==> src/rtl/cc_condition_code_unit_pkg.sv <==
// cc_ccunit_pkg
// Shared definitions for the condition-code unit:
//   - SPARC-style branch condition encodings (COND_BN .. COND_BVC)
//   - FSM state encoding for the evaluation handshake
//   - bit positions of the flags inside the PSR nibble {N,Z,V,C}
package cc_ccunit_pkg;

  localparam int COND_W = 4;
  localparam int PSR_W  = 4;

  // PSR bit positions (flags are active high inside the PSR)
  localparam int PSR_N = 3;
  localparam int PSR_Z = 2;
  localparam int PSR_V = 1;
  localparam int PSR_C = 0;

  // Branch conditions. Bit 3 inverts the base condition picked by bits 2:0.
  localparam logic [3:0] COND_BN   = 4'b0000;
  localparam logic [3:0] COND_BE   = 4'b0001;
  localparam logic [3:0] COND_BLE  = 4'b0010;
  localparam logic [3:0] COND_BL   = 4'b0011;
  localparam logic [3:0] COND_BLEU = 4'b0100;
  localparam logic [3:0] COND_BCS  = 4'b0101;
  localparam logic [3:0] COND_BNEG = 4'b0110;
  localparam logic [3:0] COND_BVS  = 4'b0111;
  localparam logic [3:0] COND_BA   = 4'b1000;
  localparam logic [3:0] COND_BNE  = 4'b1001;
  localparam logic [3:0] COND_BG   = 4'b1010;
  localparam logic [3:0] COND_BGE  = 4'b1011;
  localparam logic [3:0] COND_BGU  = 4'b1100;
  localparam logic [3:0] COND_BCC  = 4'b1101;
  localparam logic [3:0] COND_BPOS = 4'b1110;
  localparam logic [3:0] COND_BVC  = 4'b1111;

  typedef enum logic [1:0] {
    IDLE   = 2'b00,
    EVAL   = 2'b01,
    RESULT = 2'b10
  } state_t;

endpackage

==> src/rtl/cc_condition_code_unit_if.sv <==
// cc_condition_code_unit_if
// Bundles the ALU flag inputs, the setcc strobe, the request/valid/ack
// handshake and the registered outputs of the condition-code unit.
//   master : control unit / ALU side (drives flags, setcc, cond, req, ack)
//   slave  : the condition-code unit (drives psr, valid, taken, busy, dbg_state)
//
// Handshake: the master raises req with cond while the unit is IDLE. The unit
// raises valid with taken two edges after req is sampled and holds both stable
// until the master asserts ack. ack together with req starts the next
// evaluation immediately; req without ack is ignored outside IDLE (no queue).
interface cc_condition_code_unit_if #(
  parameter int DATAWIDTH_COND = 4,
  parameter int DATAWIDTH_PSR  = 4
);
  import cc_ccunit_pkg::*;

  logic                      CC_CCUNIT_negative_InLow;
  logic                      CC_CCUNIT_zero_InLow;
  logic                      CC_CCUNIT_overflow_InLow;
  logic                      CC_CCUNIT_carry_InLow;
  logic                      CC_CCUNIT_setcc_In;
  logic [DATAWIDTH_COND-1:0] CC_CCUNIT_cond_InBUS;
  logic                      CC_CCUNIT_req_In;
  logic                      CC_CCUNIT_ack_In;
  logic [DATAWIDTH_PSR-1:0]  CC_CCUNIT_psr_OutBUS;
  logic                      CC_CCUNIT_valid_Out;
  logic                      CC_CCUNIT_taken_Out;
  logic                      CC_CCUNIT_busy_Out;
  state_t                    dbg_state;

  modport master (
    output CC_CCUNIT_negative_InLow, CC_CCUNIT_zero_InLow,
           CC_CCUNIT_overflow_InLow, CC_CCUNIT_carry_InLow,
           CC_CCUNIT_setcc_In, CC_CCUNIT_cond_InBUS,
           CC_CCUNIT_req_In, CC_CCUNIT_ack_In,
    input  CC_CCUNIT_psr_OutBUS, CC_CCUNIT_valid_Out,
           CC_CCUNIT_taken_Out, CC_CCUNIT_busy_Out, dbg_state
  );

  modport slave (
    input  CC_CCUNIT_negative_InLow, CC_CCUNIT_zero_InLow,
           CC_CCUNIT_overflow_InLow, CC_CCUNIT_carry_InLow,
           CC_CCUNIT_setcc_In, CC_CCUNIT_cond_InBUS,
           CC_CCUNIT_req_In, CC_CCUNIT_ack_In,
    output CC_CCUNIT_psr_OutBUS, CC_CCUNIT_valid_Out,
           CC_CCUNIT_taken_Out, CC_CCUNIT_busy_Out, dbg_state
  );
endinterface

==> src/rtl/cc_condition_code_unit_branch_cond_eval.sv <==
// cc_branch_cond_eval
// Combinational branch-condition evaluator.
//   cond  [3:0] : branch condition; bit 3 inverts the base condition of bits 2:0
//   flags [3:0] : {N,Z,V,C}, active high
//   taken       : branch taken
module cc_branch_cond_eval
  import cc_ccunit_pkg::*;
(
  input  logic [3:0] cond,
  input  logic [3:0] flags,
  output logic       taken
);
  logic n, z, v, c;
  logic base;

  assign n = flags[PSR_N];
  assign z = flags[PSR_Z];
  assign v = flags[PSR_V];
  assign c = flags[PSR_C];

  always_comb begin
    base = 1'b0;
    case (cond[2:0])
      3'b000:  base = 1'b0;           // never (inverted: always)
      3'b001:  base = z;
      3'b010:  base = z | (n ^ v);
      3'b011:  base = n ^ v;
      3'b100:  base = c | z;
      3'b101:  base = c;
      3'b110:  base = n;
      3'b111:  base = v;
      default: base = 1'b0;
    endcase
  end

  assign taken = base ^ cond[3];
endmodule

==> src/rtl/cc_condition_code_unit.sv <==
// cc_condition_code_unit
// Latches the ALU's active-low N/Z/V/C flags into an active-high PSR on setcc
// and evaluates a branch condition against it through a req/valid/ack handshake.
// Ports:
//   CC_CCUNIT_CLOCK_50     : clock, rising edge
//   CC_CCUNIT_RESET_InHigh : synchronous reset, active high
//   bus (slave)            : flags, setcc, cond, req, ack in;
//                            psr, valid, taken, busy, dbg_state out
module cc_condition_code_unit
  import cc_ccunit_pkg::*;
#(
  parameter int DATAWIDTH_COND = 4,
  parameter int DATAWIDTH_PSR  = 4
) (
  input  logic                   CC_CCUNIT_CLOCK_50,
  input  logic                   CC_CCUNIT_RESET_InHigh,
  cc_condition_code_unit_if.slave bus
);
  logic                      clk, rst;
  logic [DATAWIDTH_PSR-1:0]  psr_q;
  logic [DATAWIDTH_PSR-1:0]  new_flags;
  logic [DATAWIDTH_PSR-1:0]  eff_flags;
  logic [DATAWIDTH_COND-1:0] cond_q, cond_d;
  logic                      taken_q, taken_d, taken_w;
  state_t                    state_q, state_d;

  assign clk = CC_CCUNIT_CLOCK_50;
  assign rst = CC_CCUNIT_RESET_InHigh;

  assign new_flags = ~{bus.CC_CCUNIT_negative_InLow, bus.CC_CCUNIT_zero_InLow,
                       bus.CC_CCUNIT_overflow_InLow, bus.CC_CCUNIT_carry_InLow};

  // PSR runs independently of the FSM
  always_ff @(posedge clk) begin
    if (rst)                         psr_q <= '0;
    else if (bus.CC_CCUNIT_setcc_In) psr_q <= new_flags;
  end

  // Bypass: a setcc in the same cycle as EVAL is seen by the evaluation
  assign eff_flags = bus.CC_CCUNIT_setcc_In ? new_flags : psr_q;

  cc_branch_cond_eval u_eval (
    .cond  (cond_q),
    .flags (eff_flags),
    .taken (taken_w)
  );

  always_ff @(posedge clk) begin
    if (rst) begin
      state_q <= IDLE;
      cond_q  <= '0;
      taken_q <= 1'b0;
    end else begin
      state_q <= state_d;
      cond_q  <= cond_d;
      taken_q <= taken_d;
    end
  end

  always_comb begin
    state_d = state_q;
    cond_d  = cond_q;
    taken_d = taken_q;
    case (state_q)
      IDLE: begin
        if (bus.CC_CCUNIT_req_In) begin
          cond_d  = bus.CC_CCUNIT_cond_InBUS;
          state_d = EVAL;
        end
      end
      EVAL: begin
        taken_d = taken_w;
        state_d = RESULT;
      end
      RESULT: begin
        if (bus.CC_CCUNIT_ack_In) begin
          if (bus.CC_CCUNIT_req_In) begin
            cond_d  = bus.CC_CCUNIT_cond_InBUS;
            state_d = EVAL;
          end else begin
            state_d = IDLE;
          end
        end
      end
      default: state_d = IDLE;
    endcase
  end

  // All outputs come straight from flops (state decode only, no input paths)
  assign bus.CC_CCUNIT_psr_OutBUS = psr_q;
  assign bus.CC_CCUNIT_valid_Out  = (state_q == RESULT);
  assign bus.CC_CCUNIT_taken_Out  = taken_q;
  assign bus.CC_CCUNIT_busy_Out   = (state_q != IDLE);
  assign bus.dbg_state            = state_q;
endmodule
==> src/flat_wrapper.sv <==
// flat-port wrapper written by rule: the top's interface ports become plain ports
module cc_condition_code_unit_flat import cc_ccunit_pkg::*;
#(
  parameter int DATAWIDTH_COND = 4,
  parameter int DATAWIDTH_PSR  = 4
)
  (CC_CCUNIT_CLOCK_50, CC_CCUNIT_RESET_InHigh, bus_CC_CCUNIT_negative_InLow, bus_CC_CCUNIT_zero_InLow, bus_CC_CCUNIT_overflow_InLow, bus_CC_CCUNIT_carry_InLow, bus_CC_CCUNIT_setcc_In, bus_CC_CCUNIT_cond_InBUS, bus_CC_CCUNIT_req_In, bus_CC_CCUNIT_ack_In, bus_CC_CCUNIT_psr_OutBUS, bus_CC_CCUNIT_valid_Out, bus_CC_CCUNIT_taken_Out, bus_CC_CCUNIT_busy_Out, bus_dbg_state);
  cc_condition_code_unit_if #(.DATAWIDTH_COND(DATAWIDTH_COND), .DATAWIDTH_PSR(DATAWIDTH_PSR)) bus_i ();
  input  logic CC_CCUNIT_CLOCK_50;
  input  logic CC_CCUNIT_RESET_InHigh;
  input wire logic [$bits(bus_i.CC_CCUNIT_negative_InLow)-1:0] bus_CC_CCUNIT_negative_InLow;
  input wire logic [$bits(bus_i.CC_CCUNIT_zero_InLow)-1:0] bus_CC_CCUNIT_zero_InLow;
  input wire logic [$bits(bus_i.CC_CCUNIT_overflow_InLow)-1:0] bus_CC_CCUNIT_overflow_InLow;
  input wire logic [$bits(bus_i.CC_CCUNIT_carry_InLow)-1:0] bus_CC_CCUNIT_carry_InLow;
  input wire logic [$bits(bus_i.CC_CCUNIT_setcc_In)-1:0] bus_CC_CCUNIT_setcc_In;
  input wire logic [$bits(bus_i.CC_CCUNIT_cond_InBUS)-1:0] bus_CC_CCUNIT_cond_InBUS;
  input wire logic [$bits(bus_i.CC_CCUNIT_req_In)-1:0] bus_CC_CCUNIT_req_In;
  input wire logic [$bits(bus_i.CC_CCUNIT_ack_In)-1:0] bus_CC_CCUNIT_ack_In;
  output wire logic [$bits(bus_i.CC_CCUNIT_psr_OutBUS)-1:0] bus_CC_CCUNIT_psr_OutBUS;
  output wire logic [$bits(bus_i.CC_CCUNIT_valid_Out)-1:0] bus_CC_CCUNIT_valid_Out;
  output wire logic [$bits(bus_i.CC_CCUNIT_taken_Out)-1:0] bus_CC_CCUNIT_taken_Out;
  output wire logic [$bits(bus_i.CC_CCUNIT_busy_Out)-1:0] bus_CC_CCUNIT_busy_Out;
  output wire logic [$bits(bus_i.dbg_state)-1:0] bus_dbg_state;
  assign bus_i.CC_CCUNIT_negative_InLow = bus_CC_CCUNIT_negative_InLow;
  assign bus_i.CC_CCUNIT_zero_InLow = bus_CC_CCUNIT_zero_InLow;
  assign bus_i.CC_CCUNIT_overflow_InLow = bus_CC_CCUNIT_overflow_InLow;
  assign bus_i.CC_CCUNIT_carry_InLow = bus_CC_CCUNIT_carry_InLow;
  assign bus_i.CC_CCUNIT_setcc_In = bus_CC_CCUNIT_setcc_In;
  assign bus_i.CC_CCUNIT_cond_InBUS = bus_CC_CCUNIT_cond_InBUS;
  assign bus_i.CC_CCUNIT_req_In = bus_CC_CCUNIT_req_In;
  assign bus_i.CC_CCUNIT_ack_In = bus_CC_CCUNIT_ack_In;
  assign bus_CC_CCUNIT_psr_OutBUS = bus_i.CC_CCUNIT_psr_OutBUS;
  assign bus_CC_CCUNIT_valid_Out = bus_i.CC_CCUNIT_valid_Out;
  assign bus_CC_CCUNIT_taken_Out = bus_i.CC_CCUNIT_taken_Out;
  assign bus_CC_CCUNIT_busy_Out = bus_i.CC_CCUNIT_busy_Out;
  assign bus_dbg_state = bus_i.dbg_state;
  cc_condition_code_unit #(.DATAWIDTH_COND(DATAWIDTH_COND), .DATAWIDTH_PSR(DATAWIDTH_PSR)) u_core (.CC_CCUNIT_CLOCK_50(CC_CCUNIT_CLOCK_50), .CC_CCUNIT_RESET_InHigh(CC_CCUNIT_RESET_InHigh), .bus(bus_i));
endmodule
==> config.mk <==
export PLATFORM = ihp-sg13g2
export DESIGN_NAME = cc_condition_code_unit_flat
export DESIGN_NICKNAME = d
export VERILOG_FILES = /design/src/rtl/cc_condition_code_unit_pkg.sv /design/src/rtl/cc_condition_code_unit_if.sv /design/src/rtl/cc_condition_code_unit_branch_cond_eval.sv /design/src/rtl/cc_condition_code_unit.sv /design/src/flat_wrapper.sv
export SDC_FILE = /design/constraint.sdc
export NUM_CORES = 1
export LEC_CHECK = 0
export BUFFER_PORTS_ARGS = -buffer_cell sg13g2_buf_4
export CORE_AREA = 24 24 87 90
export CTS_CLUSTER_DIAMETER = 60
export DETAILED_ROUTE_END_ITERATION = 12
export DIE_AREA = 0 0 111 114
export GPL_TIMING_DRIVEN = 0
export SLEW_MARGIN = 40
export SYNTH_ARGS = -nofsm -noshare
export SYNTH_HDL_FRONTEND = slang
export SYNTH_SLANG_ARGS = --single-unit
==> constraint.sdc <==
create_clock -name CC_CCUNIT_CLOCK_50 -period 0.8 [get_ports CC_CCUNIT_CLOCK_50]
set_input_delay 0.12 -clock CC_CCUNIT_CLOCK_50 [delete_from_list [all_inputs] [get_ports CC_CCUNIT_CLOCK_50]]
set_output_delay 0.12 -clock CC_CCUNIT_CLOCK_50 [all_outputs]
set_load 0.01 [all_outputs]
# ---- Word-level counts from Yosys, hierarchy flattened
# Cells that the tools add are included.
dict set report word_totals {
  register_bits 11
  input_bits 13
  out_inout_bits 9
  elab_cells 35
}
dict set report op_classes {
  eq_ne 11
  n_mux 9
  bitwise_logic 5
  n_reduce_logical 6
}
# op count
set op_table {}
lappend op_table {{equality test 3 bit (second input constant)} 4}
lappend op_table {{two-way mux 4 bit} 3}
lappend op_table {{case mux 1 bit (8 select lines)} 1}
lappend op_table {{case mux 4 bit (2 select lines)} 1}
lappend op_table {{equality test 3 x 2 -> 1 bit (second input constant)} 2}
lappend op_table {{case mux 2 bit (3 select lines)} 1}
lappend op_table {{two-way mux 2 bit} 2}
lappend op_table {{!= test 2 bit (second input constant)} 2}
lappend op_table {{inverter 4 bit} 1}
lappend op_table {{AND reduction 2 bit} 2}
lappend op_table {{nonzero test 2 bit} 2}
lappend op_table {{equality test 3 x 1 -> 1 bit (second input constant)} 1}
lappend op_table {{zero test 3 bit} 1}
lappend op_table {{equality test 2 x 1 -> 1 bit (second input constant)} 1}
lappend op_table {{equality test 2 bit (second input constant)} 1}
lappend op_table {{zero test 2 bit} 1}
lappend op_table {{OR 1 bit} 2}
lappend op_table {{XOR 1 bit} 2}
lappend op_table {{two-way mux 1 bit} 1}

# ---- Logic depth before layout (Yosys ltp)
dict set report logic_depth {
  word_depth 6
  mapped_depth 6
  ltp_nobuf 6
}

# ---- Modules after synthesis
# A second synthesis with hierarchy kept.
dict set report hier_totals {
  hier_cells 57
  hier_area_um2 1048.7
}
# module n_inst cells_per_inst area_per_inst_um2 seq_area_each_um2
set modules_own_cells {}
lappend modules_own_cells {cc_condition_code_unit 1 48 929.0 538.9}
lappend modules_own_cells {cc_branch_cond_eval 1 9 119.8 0.0}

# ---- Least setup slack after synthesis
# No wires, ideal clock.
dict set report synth_path {
  path_type {register to register}
  start {register u_core.psr_q[3], in the netlist u_core.bus.CC_CCUNIT_psr_OutBUS[3]}
  end {register u_core.taken_q, in the netlist u_core.bus.CC_CCUNIT_taken_Out}
  setup_time_ns 0.125
  arrival_time_ns 0.733
  required_time_ns 0.675
  setup_slack_ns -0.059
  stages_incl_launch_ff 6
  n_path_buf 0
  period_less_slack_ns 0.859
  cell_sequence {dfrbpq_1 mux2_1 xnor2_1 a221oi_1 nand2b_1 nand3_1}
}
dict set report synth_via {
  elab_chain_len 5
}
# element line_no
set synth_lines {}
lappend synth_lines {{from (decl)} cc_condition_code_unit.sv:20} ;# logic [DATAWIDTH_PSR-1:0] psr_q;
lappend synth_lines {{from (signal assigned)} cc_condition_code_unit.sv:36} ;# else if (bus.CC_CCUNIT_setcc_In) psr_q <= new_flags;
lappend synth_lines {{two-way mux 4 bit (*)} cc_condition_code_unit.sv:40} ;# assign eff_flags = bus.CC_CCUNIT_setcc_In ? new_flags : psr_q;
lappend synth_lines {{XOR 1 bit} {cc_condition_code_unit_branch_cond_eval.sv:26, cc_condition_code_unit_branch_cond_eval.sv:27}}
lappend synth_lines {{OR 1 bit} cc_condition_code_unit_branch_cond_eval.sv:26} ;# 3'b010: base = z | (n ^ v);
lappend synth_lines {{case mux 1 bit (8 select lines) (*)} cc_condition_code_unit_branch_cond_eval.sv:23} ;# case (cond[2:0])
lappend synth_lines {{XOR 1 bit (*)} cc_condition_code_unit_branch_cond_eval.sv:36} ;# assign taken = base ^ cond[3];
lappend synth_lines {{to (signal assigned)} cc_condition_code_unit.sv:56} ;# taken_q <= taken_d;
lappend synth_lines {{to (decl)} cc_condition_code_unit.sv:24} ;# logic taken_q, taken_d, taken_w;
# Mark *: on every way between the ends. The rest lies on a longest branch, timed or not.
# A chain may end at the register's enable or synchronous reset.

# ---- Final worst setup path
# Ends and elaborated chain as after synthesis.

==> qor.yml <==
status: "finished, violations left"
violations: "negative setup slack"
synth_cell_type_count: 19
core_area_um2: 3800
critPathBufInv: 0
criticalPathCategory: "reg -> reg"
htree_levels: 1
slowest_stage: "dfrbpq_2"
drv_fanout: 0
layout_common_cells: "buf_4 (21), tiehi (11), nand2b_1 (10), dfrbpq_1 (9), a21oi_1 (8)"
detailed_place_hpwl_um: 1720
vias: 552
ctsHoldBuffers: 0
drcViolationCount: 0
start_util: 0.278
layout_commonest_cell: "buf_4"
hold_violations: 0
crit_chain: "mux2_1 > xnor2_1 > a221oi_1 > nand3b_1 > nand3_1"
worst_pin_slew_ns: 0.190
gp_congestion: 0.519
n_tap_cell: 0
routedWlPerCell_um: 19.9
rsz0062_at_grt: "yes"
dp.cells: 103
synthCells: 70
setup_ws_ns: -0.149
grt.overflow.total: 0
powerDensity_nw_per_um2: 767
clock_sinks: 11
synth_warnings: 1
grt_pass1_vias: 567
finalSetupViolations: 1
antenna_cells: 0
die_area_um2: 12700
nets: 122
grt_max_degree: 9
seq_area_frac_synth: 0.510
firstDrtPassIters: 4
stdcell_count: 108
start_kind: "register"
wl_um: 2150
cp.arrival_ns: 1.00
finClkSkew_ns: 0.00226
port_buffers: 21
viasPerCell: 5.11
cpLargestDelayFamily: "flip-flops"
slew_headroom: 0.924
p_leak_nw: 152
antenna_left: 0
grt_first_pass_wirelength_um: 3280
cts_inserted_buffers: 3
worstPathMaxFanout: 3
cp-end-kind: "register"
cts_tree: "done"
cts.path.max_buffers: 2
die_h_um: 114
fin_crit_ns: 0.949
post-route-util: 0.400
fmax_mhz: 1050
maxCapViolations: 0
path_clk_slew_ns: 0.06
root_buffer: "buf_2"
final_max_slew_viol_count: 0
ys_ff_latch: 11
final_layout_size_suffix_gt1_frac: 0.278
crit_path_max_incr_delay_ns: 0.20
grt_usage: 0.0246
syn_area_per_cell_um2: 15.1
irDropWorstVdd_mv: 4.91
die_width_um: 111
boundaryPins: 22
syn-cell-area_um2: 1060
fill_cells: 245
clk_latency_ns: 0.17
period_share: 1.19
rows: 16
first_iter_violations: 17
antenna_found_initial: 0
area_delta_synth_final_pct: 44.0
hp-class: "in -> reg"
critPathRequiredTime_ns: 0.85
-- cell usage after synthesis --
cell type	n	area (µm²)
xnor2_1	1	14.5
mux2_1	1	18.1
a22oi_1	2	21.7
buf_1	1	7.26
and2_1	1	9.07
nor2_1	5	36.3
or2_1	1	9.07
a21oi_1	9	81.6
nand3b_1	1	12.7
a221oi_1	1	14.5
o21ai_1	1	9.07
dfrbpq_1	11	539
inv_1	5	27.2
nor2b_1	6	54.4
tiehi	1	7.26
nand2b_1	10	90.7
nand3_1	2	18.1
nand2_1	8	58.1
nor3_1	3	27.2
-- worst min-delay path, cell delays in order --
cell and delay, ns:
buf_4 0.06, nand2_2 0.02, a21oi_1 0.05
-- through the flow --
stage	TNS, ns	hold slack [ns]	total power, mW	area (µm²)	setup slack, ns
2_1_floorplan	-0.0405	0.226	0.886	1130	-0.0405
3_3_place_gp	-0.555	0.292	0.968	1440	-0.187
3_5_place_dp	-0.334	0.294	0.972	1450	-0.201
4_1_cts	-0.185	0.113	1.16	1480	-0.140
5_1_grt	-0.289	0.117	1.21	1520	-0.223
6_report	-0.149	0.116	1.17	1520	-0.149
-- layout make-up --
cell class,instances,area [µm²],share of cell area
clock buffers,3,27.2,0.0179
tie cells,11,79.8,0.0525
plain buffers,1,7.26,0.00477
multi-input cells,52,488,0.321
flip-flops and latches,11,543,0.357
inverters,5,27.2,0.0179
clock inverters,1,5.44,0.00358
repair buffers,24,343,0.226
-- layer usage --
metal / vias to the layer above / GRT usage / wire length [µm]
Metal5: - / 0 / 0
Metal4: 0 / 0.00309 / 95
Metal3: 14 / 0.0412 / 1010
Metal2: 235 / 0.0563 / 1050
Metal1: 303 / - / -
-- where the power goes --
| group | internal [mW] | switching [mW] | total (mW) |
|---|---|---|---|
| registers | 0.778 | 0.0150 | 0.792 |
| logic | 0.106 | 0.0750 | 0.181 |
| clock network | 0.0787 | 0.114 | 0.193 |
| total | 0.962 | 0.204 | 1.17 |
-- cells by family after synthesis --
family,Yosys count,synth area share
AOI/OAI and AO/OA,13,0.120
xor gates and xnor gates,1,0.0137
buffers and inverters,6,0.0326
DFF,11,0.510
muxes,1,0.0172
other,1,0.00687
and+or+nand+nor,37,0.299
-- path summary, 6_finish.rpt --
kind	slack (ns)	cells after the start	startpoint	end
worst max-delay path	-0.15	5	u_core.bus.CC_CCUNIT_psr_OutBUS[3]	u_core.bus.CC_CCUNIT_taken_Out
worst min-delay path	0.12	3	bus_CC_CCUNIT_cond_InBUS[0]	u_core.cond_q[0]
worst max register to register	-0.15	5	u_core.bus.CC_CCUNIT_psr_OutBUS[3]	u_core.bus.CC_CCUNIT_taken_Out
worst min register to register	0.32	2	u_core.cond_q[2]	u_core.cond_q[2]
-- sequential cells by signal, indices dropped and copies added, names as in the netlist --
signal and cells:
u_core.bus.CC_CCUNIT_psr_OutBUS 4, u_core.cond_q 4, u_core.bus.dbg_state 2, u_core.bus.CC_CCUNIT_taken_Out 1
-- repair_timing --
| item | 4_1_cts | 5_1_grt |
|---|---|---|
| resized for setup | 1 | 6 |
| pin swaps | 0 | 2 |
| gates cloned | 0 | 0 |
| setup buffers | 0 | 1 |
| endpoints found under the hold margin | 0 | 0 |
| setup endpoints to repair | 5 | 6 |
Power figures use the tool's default switching activity.
